**config.mk**
```make
export PLATFORM = asap7
export DESIGN_NAME = text_core_v2
export DESIGN_NICKNAME = d
export VERILOG_FILES = /design/src/rtl/text_core_v2.sv
export SDC_FILE = /design/constraint.sdc
export NUM_CORES = 1
export LEC_CHECK = 0
export ABC_AREA = 1
export BUFFER_PORTS_ARGS = -buffer_cell BUFx2_ASAP7_75t_R
export CAP_MARGIN = 0
export CORE_MARGIN = 2
export CORE_UTILIZATION = 40
export CORNER = WC
export CTS_BUF_LIST = BUFx16f_ASAP7_75t_R
export CTS_CLUSTER_DIAMETER = 40
export DETAILED_ROUTE_END_ITERATION = 7
export HOLD_SLACK_MARGIN = 6.0
export PLACE_DENSITY = 0.62
export SKIP_CTS_REPAIR_TIMING = 1
export SYNTH_ARGS = -nofsm -noshare
export SYNTH_HDL_FRONTEND = slang
export SYNTH_SLANG_ARGS = --single-unit
```
**constraint.sdc**
```tcl
# times in ps, capacitances in fF
create_clock -name clk -period 1530 [get_ports clk]
set_clock_uncertainty 10 [all_clocks]
set_input_delay 229.5 -clock clk [delete_from_list [all_inputs] [get_ports clk]]
set_output_delay 229.5 -clock clk [all_outputs]
set_load 2 [all_outputs]
```
**src/rtl/text_core_v2.sv**
```systemverilog
// text_core_v2: multicycle fetch/decode/execute accumulator core that drives a
// single-port synchronous RAM holding both program and display text.
//
// Ports:
//   clk          system clock; all state changes on the rising edge
//   rst          asynchronous, active-high reset
//   run          1 = execute; only looked at while fetching
//   readData     RAM read data, valid one cycle after the address is presented
//   writeData    RAM write data (acc during STORE, otherwise 0)
//   writeEnable  RAM write strobe, one cycle per STORE
//   address      RAM address
//   pc_out       current program counter (debug)
//   paused       high while the PAUSE state is active
//
// Handshake: there is no valid/ready pair. The RAM is a fixed-latency slave:
// an address presented in cycle N is answered on readData in cycle N+1, and a
// write strobe in cycle N updates the RAM at the end of cycle N.
module text_core_v2 #(
    parameter int unsigned DATA_W       = 16,
    parameter int unsigned ADDR_W       = 16,
    parameter int unsigned START_ADDR   = 16'h2400,
    parameter int unsigned END_ADDR     = 16'h27FF,
    parameter int unsigned BASE_ADDR    = 16'h0000,
    parameter int unsigned PAUSE_CYCLES = 1000000
) (
    input  logic              clk,
    input  logic              rst,
    input  logic              run,
    input  logic [DATA_W-1:0] readData,
    output logic [DATA_W-1:0] writeData,
    output logic              writeEnable,
    output logic [ADDR_W-1:0] address,
    output logic [ADDR_W-1:0] pc_out,
    output logic              paused
);
    localparam int unsigned IMM_W = DATA_W - 4;
    localparam int unsigned CNT_W = (PAUSE_CYCLES > 1) ? $clog2(PAUSE_CYCLES) : 1;

    localparam logic [ADDR_W-1:0] START_PC  = ADDR_W'(START_ADDR);
    localparam logic [ADDR_W-1:0] END_PC    = ADDR_W'(END_ADDR);
    localparam logic [ADDR_W-1:0] BASE_PTR  = ADDR_W'(BASE_ADDR);
    localparam logic [CNT_W-1:0]  CNT_LAST  = CNT_W'(PAUSE_CYCLES - 1);

    localparam logic [3:0] OP_RESTART = 4'd0;
    localparam logic [3:0] OP_LOAD    = 4'd1;
    localparam logic [3:0] OP_STORE   = 4'd2;
    localparam logic [3:0] OP_ADVANCE = 4'd3;
    localparam logic [3:0] OP_INC     = 4'd4;
    localparam logic [3:0] OP_PAUSE   = 4'd5;
    localparam logic [3:0] OP_ADD     = 4'd6;
    localparam logic [3:0] OP_MOVE    = 4'd7;
    localparam logic [3:0] OP_LDI     = 4'd8;

    typedef enum logic [1:0] {
        ST_FETCH  = 2'd0,
        ST_DECODE = 2'd1,
        ST_EXEC   = 2'd2,
        ST_PAUSE  = 2'd3
    } state_t;

    state_t            state_q, state_d;
    logic [ADDR_W-1:0] pc_q, pc_d;
    logic [ADDR_W-1:0] mptr_q, mptr_d;
    logic [DATA_W-1:0] acc_q, acc_d;
    logic [DATA_W-1:0] ir_q, ir_d;
    logic [CNT_W-1:0]  cnt_q, cnt_d;

    logic [3:0]        opcode;
    logic [IMM_W-1:0]  imm;

    assign opcode = ir_q[DATA_W-1 -: 4];
    assign imm    = ir_q[IMM_W-1:0];
    assign pc_out = pc_q;

    always_ff @(posedge clk or posedge rst) begin
        if (rst) begin
            state_q <= ST_FETCH;
            pc_q    <= START_PC;
            mptr_q  <= '0;
            acc_q   <= '0;
            ir_q    <= '0;
            cnt_q   <= '0;
        end else begin
            state_q <= state_d;
            pc_q    <= pc_d;
            mptr_q  <= mptr_d;
            acc_q   <= acc_d;
            ir_q    <= ir_d;
            cnt_q   <= cnt_d;
        end
    end

    always_comb begin
        state_d     = state_q;
        pc_d        = pc_q;
        mptr_d      = mptr_q;
        acc_d       = acc_q;
        ir_d        = ir_q;
        cnt_d       = cnt_q;
        address     = '0;
        writeData   = '0;
        writeEnable = 1'b0;
        paused      = 1'b0;

        case (state_q)
            ST_FETCH: begin
                address = pc_q;
                if (run) begin
                    state_d = ST_DECODE;
                end
            end

            ST_DECODE: begin
                // Instruction word arrives now; point the RAM at mptr so the
                // operand is on readData during EXEC.
                address = mptr_q;
                ir_d    = readData;
                pc_d    = (pc_q == END_PC) ? START_PC : pc_q + ADDR_W'(1);
                state_d = ST_EXEC;
            end

            ST_EXEC: begin
                address = mptr_q;
                state_d = ST_FETCH;
                case (opcode)
                    OP_RESTART: pc_d = START_PC;   // overrides the DECODE increment
                    OP_LOAD:    acc_d = readData;
                    OP_STORE: begin
                        writeData   = acc_q;
                        writeEnable = 1'b1;
                    end
                    OP_ADVANCE: mptr_d = mptr_q + ADDR_W'(1);
                    OP_INC:     acc_d = acc_q + DATA_W'(1);
                    OP_PAUSE: begin
                        state_d = ST_PAUSE;
                        cnt_d   = '0;
                    end
                    OP_ADD:     acc_d = acc_q + readData;
                    OP_MOVE:    mptr_d = BASE_PTR + ADDR_W'(imm);
                    OP_LDI:     acc_d = DATA_W'(imm);
                    default:    ;
                endcase
            end

            ST_PAUSE: begin
                paused = 1'b1;
                if (cnt_q == CNT_LAST) begin
                    cnt_d   = '0;
                    state_d = ST_FETCH;
                end else begin
                    cnt_d = cnt_q + CNT_W'(1);
                end
            end

            default: state_d = ST_FETCH;
        endcase
    end
endmodule
```
==> metrics.csv <==
metric,value,unit
fraction of layout cells with a size suffix above 1,20.97,%
Die W,19.54,um
htree depth,3,
WS Path Type,reg2reg,
"FF+latch count, synth",86,
area of the multi-input gates,55.14,um2
Compound-Gate Fraction of Synth Area,25.66,%
grt peak-use layer,M2,
CP Max Fanout,16,
total power draw,311.2,uW
XOR/XNOR Fraction of Synth Area,2.492,%
M4 Use GR,1.544,%
Skew-Pair Late Insertion Delay,68,ps
Worst-Margin Slew,260.5,ps
"Cell Area, Synth",96.55,um2
Total GRT Usage,6.784,%
Syn Area/Cell,0.1262,um2
Worst EP arrival,885,ps
simple-gate share of the synthesized area,28.75,%
largest family of logic cells by synthesized area,simple AND/OR/NAND/NOR gates,
# diodes,0,
Setup TNS,0,ps
Synth area leaders,"DFFASRHQNx1 (34%), NOR2x1 (7.0%), INVx1 (6.0%)",
CTS tree,done,
Post-DP Area,106.5,um2
max incr delay on CP,142,ps
"Data required, critical path",1549,ps
first-pass GRT wire length,3.393,mm
cell count after synthesis,765,
post-route antenna net violation count,0,
clock share of power,18.1,%
die area,381.7,um2
register area,32.60,um2
"Clk pin slew, worst setup/hold paths",17,ps
Setup WS pre-CTS,674.9,ps
M3 Track Usage GR,13.23,%
Core Box Area,233.5,um2
Sw Ratio,46.89,%
Max Slew Vio Count,0,
fmax,1156,MHz
RSZ-0062 raised after global routing,false,
# fillers,1318,
register area share after synthesis,33.77,%
Area Overhead vs Synth,13.89,%
IO Pins,69,
Routability Congestion,0.5509,
fin crit share,56.55,%
vias per inst,6.854,
final setup margin,664.8,ps
crit path cell chain,"AND2x2, AND3x1, NOR2x1, INVx1, AO21x1, AND2x2, INVx1, BUFx2, AOI221x1, AOI22x1",
Port Buffers,68,
GRT overflow,0,
Psw,145.9,uW
sequential cell fraction of total power,27.0,%
Leak,1.146,uW
largest net degree at the start of global routing,67,
"Net count, final",926,
Vias,7012,
relative slew slack,18.59,%
Max clock buf depth,2,
PD cells,2830,nW/um2
slowest CP cell,NOR2x1,
row count,56,
Internal Power,164.1,uW
"Min Clock Period, post-route",865.2,ps
HP Class,reg2reg,
Yosys top cell area share,33.77,%
final design area excluding fillers,110.0,um2
wire per inst,2.102,um
CTS Sinks,86,
Fin. Hold Viols,0,
Syn. warnings,1,
Initial Utilization,41.35,%
DRC,0,
hold slack,74.33,ps
VDD IR-drop max,0.001469,V
die height,19.54,um
status,"finished, final reports clean",
Comb pwr share,54.9,%
Critical Path End Type,flop,
Detailed Route WL,2.150,mm
final setup fails,0,
Post-DP HPWL,1.671,mm
First DRT Iteration DRCs,184,
Synth cell types,39,
M2 GRT Util,16.26,%
post-synth top area cell,DFFASRHQNx1,
Root Driver,BUFx16f,
Max Cap Violations,0,
Inserted Clock Buffers,9,
1st-pass router iterations,3,
Startpoint Class,flop,
area share of fa/ha/maj cells after synthesis,0.2114,%
vias in the first global route,6317,
-- power by group through the flow --
stage | Sequential (uW) | Clock [uW] | Combinational [uW]
floorplan | 81.0 | 0 | 149
global placement | 84.5 | 0 | 171
detailed placement | 84.5 | 0 | 171
CTS | 84.1 | 57.1 | 171
global route | 85.3 | 58.8 | 181
finish | 84.0 | 56.4 | 171
-- registers in the layout, indices dropped and copies added, names as in the netlist --
| signal | flops |
|---|---|
| acc_q | 16 |
| mptr_q | 16 |
| pc_out | 16 |
| state_q | 2 |
| cnt_q | 20 |
| ir_q | 16 |
-- cells in the mapped netlist --
master and number:
INVx1 133, DFFASRHQNx1 86, NOR2x1 77, NAND2x1 61
AO21x1 54, AOI21x1 47, AND2x2 39, OAI21x1 39
AND3x1 34, BUFx2 24, NAND3x1 24, AO22x1 20
OR3x1 15, XOR2x2 15, AOI22x1 13, OA21x2 13
AOI221x1 9, NAND2x2 9, INVx2 8, AO32x1 7
NOR2x2 7, OR4x1 4, AND4x1 3, OA211x2 3
OR2x2 3, AND5x1 2, AOI211x1 2, BUFx12f 2
OAI22x1 2, AND2x4 1, AO221x1 1, AO31x2 1
BUFx3 1, FAx1 1, INVx6 1, NAND3x2 1
NOR3x1 1, OA22x2 1, TIEHIx1 1
-- logic make-up (layout without fill, tap and decap cells) --
| kind of cell | count (synthesis) | count (layout) |
|---|---|---|
| AO/OA/AOI/OAI | 212 | 212 |
| flip-flops | 86 | 86 |
| adder cells (fa/ha/maj) | 1 | 1 |
| AND/OR/NAND/NOR | 281 | 281 |
| other | 1 | 86 |
| buffers and inverters | 169 | 230 |
| XOR/XNOR | 15 | 15 |
-- placed cells by master, fill, tap and decap left out, types with 13 or more instances in the layout --
| cell type | count |
|---|---|
| AND2x2 | 39 |
| AND3x1 | 34 |
| AO21x1 | 54 |
| AO22x1 | 20 |
| AOI21x1 | 47 |
| AOI22x1 | 13 |
| BUFx2 | 72 |
| DFFASRHQNx1 | 86 |
| INVx1 | 132 |
| NAND2x1 | 61 |
| NAND3x1 | 24 |
| NOR2x1 | 77 |
| OA21x2 | 13 |
| OAI21x1 | 39 |
| OR3x1 | 15 |
| TIEHIx1 | 86 |
| XOR2x2 | 15 |
-- worst paths after layout --
path                       slack [ps]  startpoint  depth (start not counted)         to
hold / removal                     74   mptr_q[6]                          1  mptr_q[6]
min in group asynchronous         209         rst                          2  cnt_q[13]
setup / recovery                  665    ir_q[12]                         10   acc_q[2]
setup reg to reg                  665    ir_q[12]                         10   acc_q[2]
hold reg to reg                    74   mptr_q[6]                          1  mptr_q[6]
max in group asynchronous        1097         rst                          3  pc_out[3]
-- layer usage --
metal  part of all wire (%)  wire [um]  vias to the layer above
M4                      7.0        151                       50
M5                      3.5         75                        0
M1                        -          -                     2704
M2                       42        894                     3937
M7                        0          0                        -
M3                       48       1028                      321
M6                        0          0                        0
-- layout make-up --
type                    instances  share of cell area (%)
multi-input cells             509                   50.15
well taps                     112                   2.970
inverters                     142                   5.861
repair buffers                 72                   4.773
tie cells                      86                   3.421
clock inverters                 7                  0.5569
flip-flops and latches         86                   29.65
clock buffers                   9                   2.625
-- stage by stage --
step	utilization (%)	std cells
6_report	47.09	1023
3_3_place_gp	45.59	1007
2_1_floorplan	-	850
3_5_place_dp	45.59	1007
4_1_cts	47.09	1023
5_1_grt	47.09	1023
-- worst max-delay path: cells and delay by family (launching register included) --
kind / cells / cell delay [ps]
buffers and inverters: 3 / 214
DFF: 1 / 127
and+or+nand+nor: 4 / 340
AOI/OAI and AO/OA: 3 / 126
Note: power is estimated with default switching activity, not from simulation.
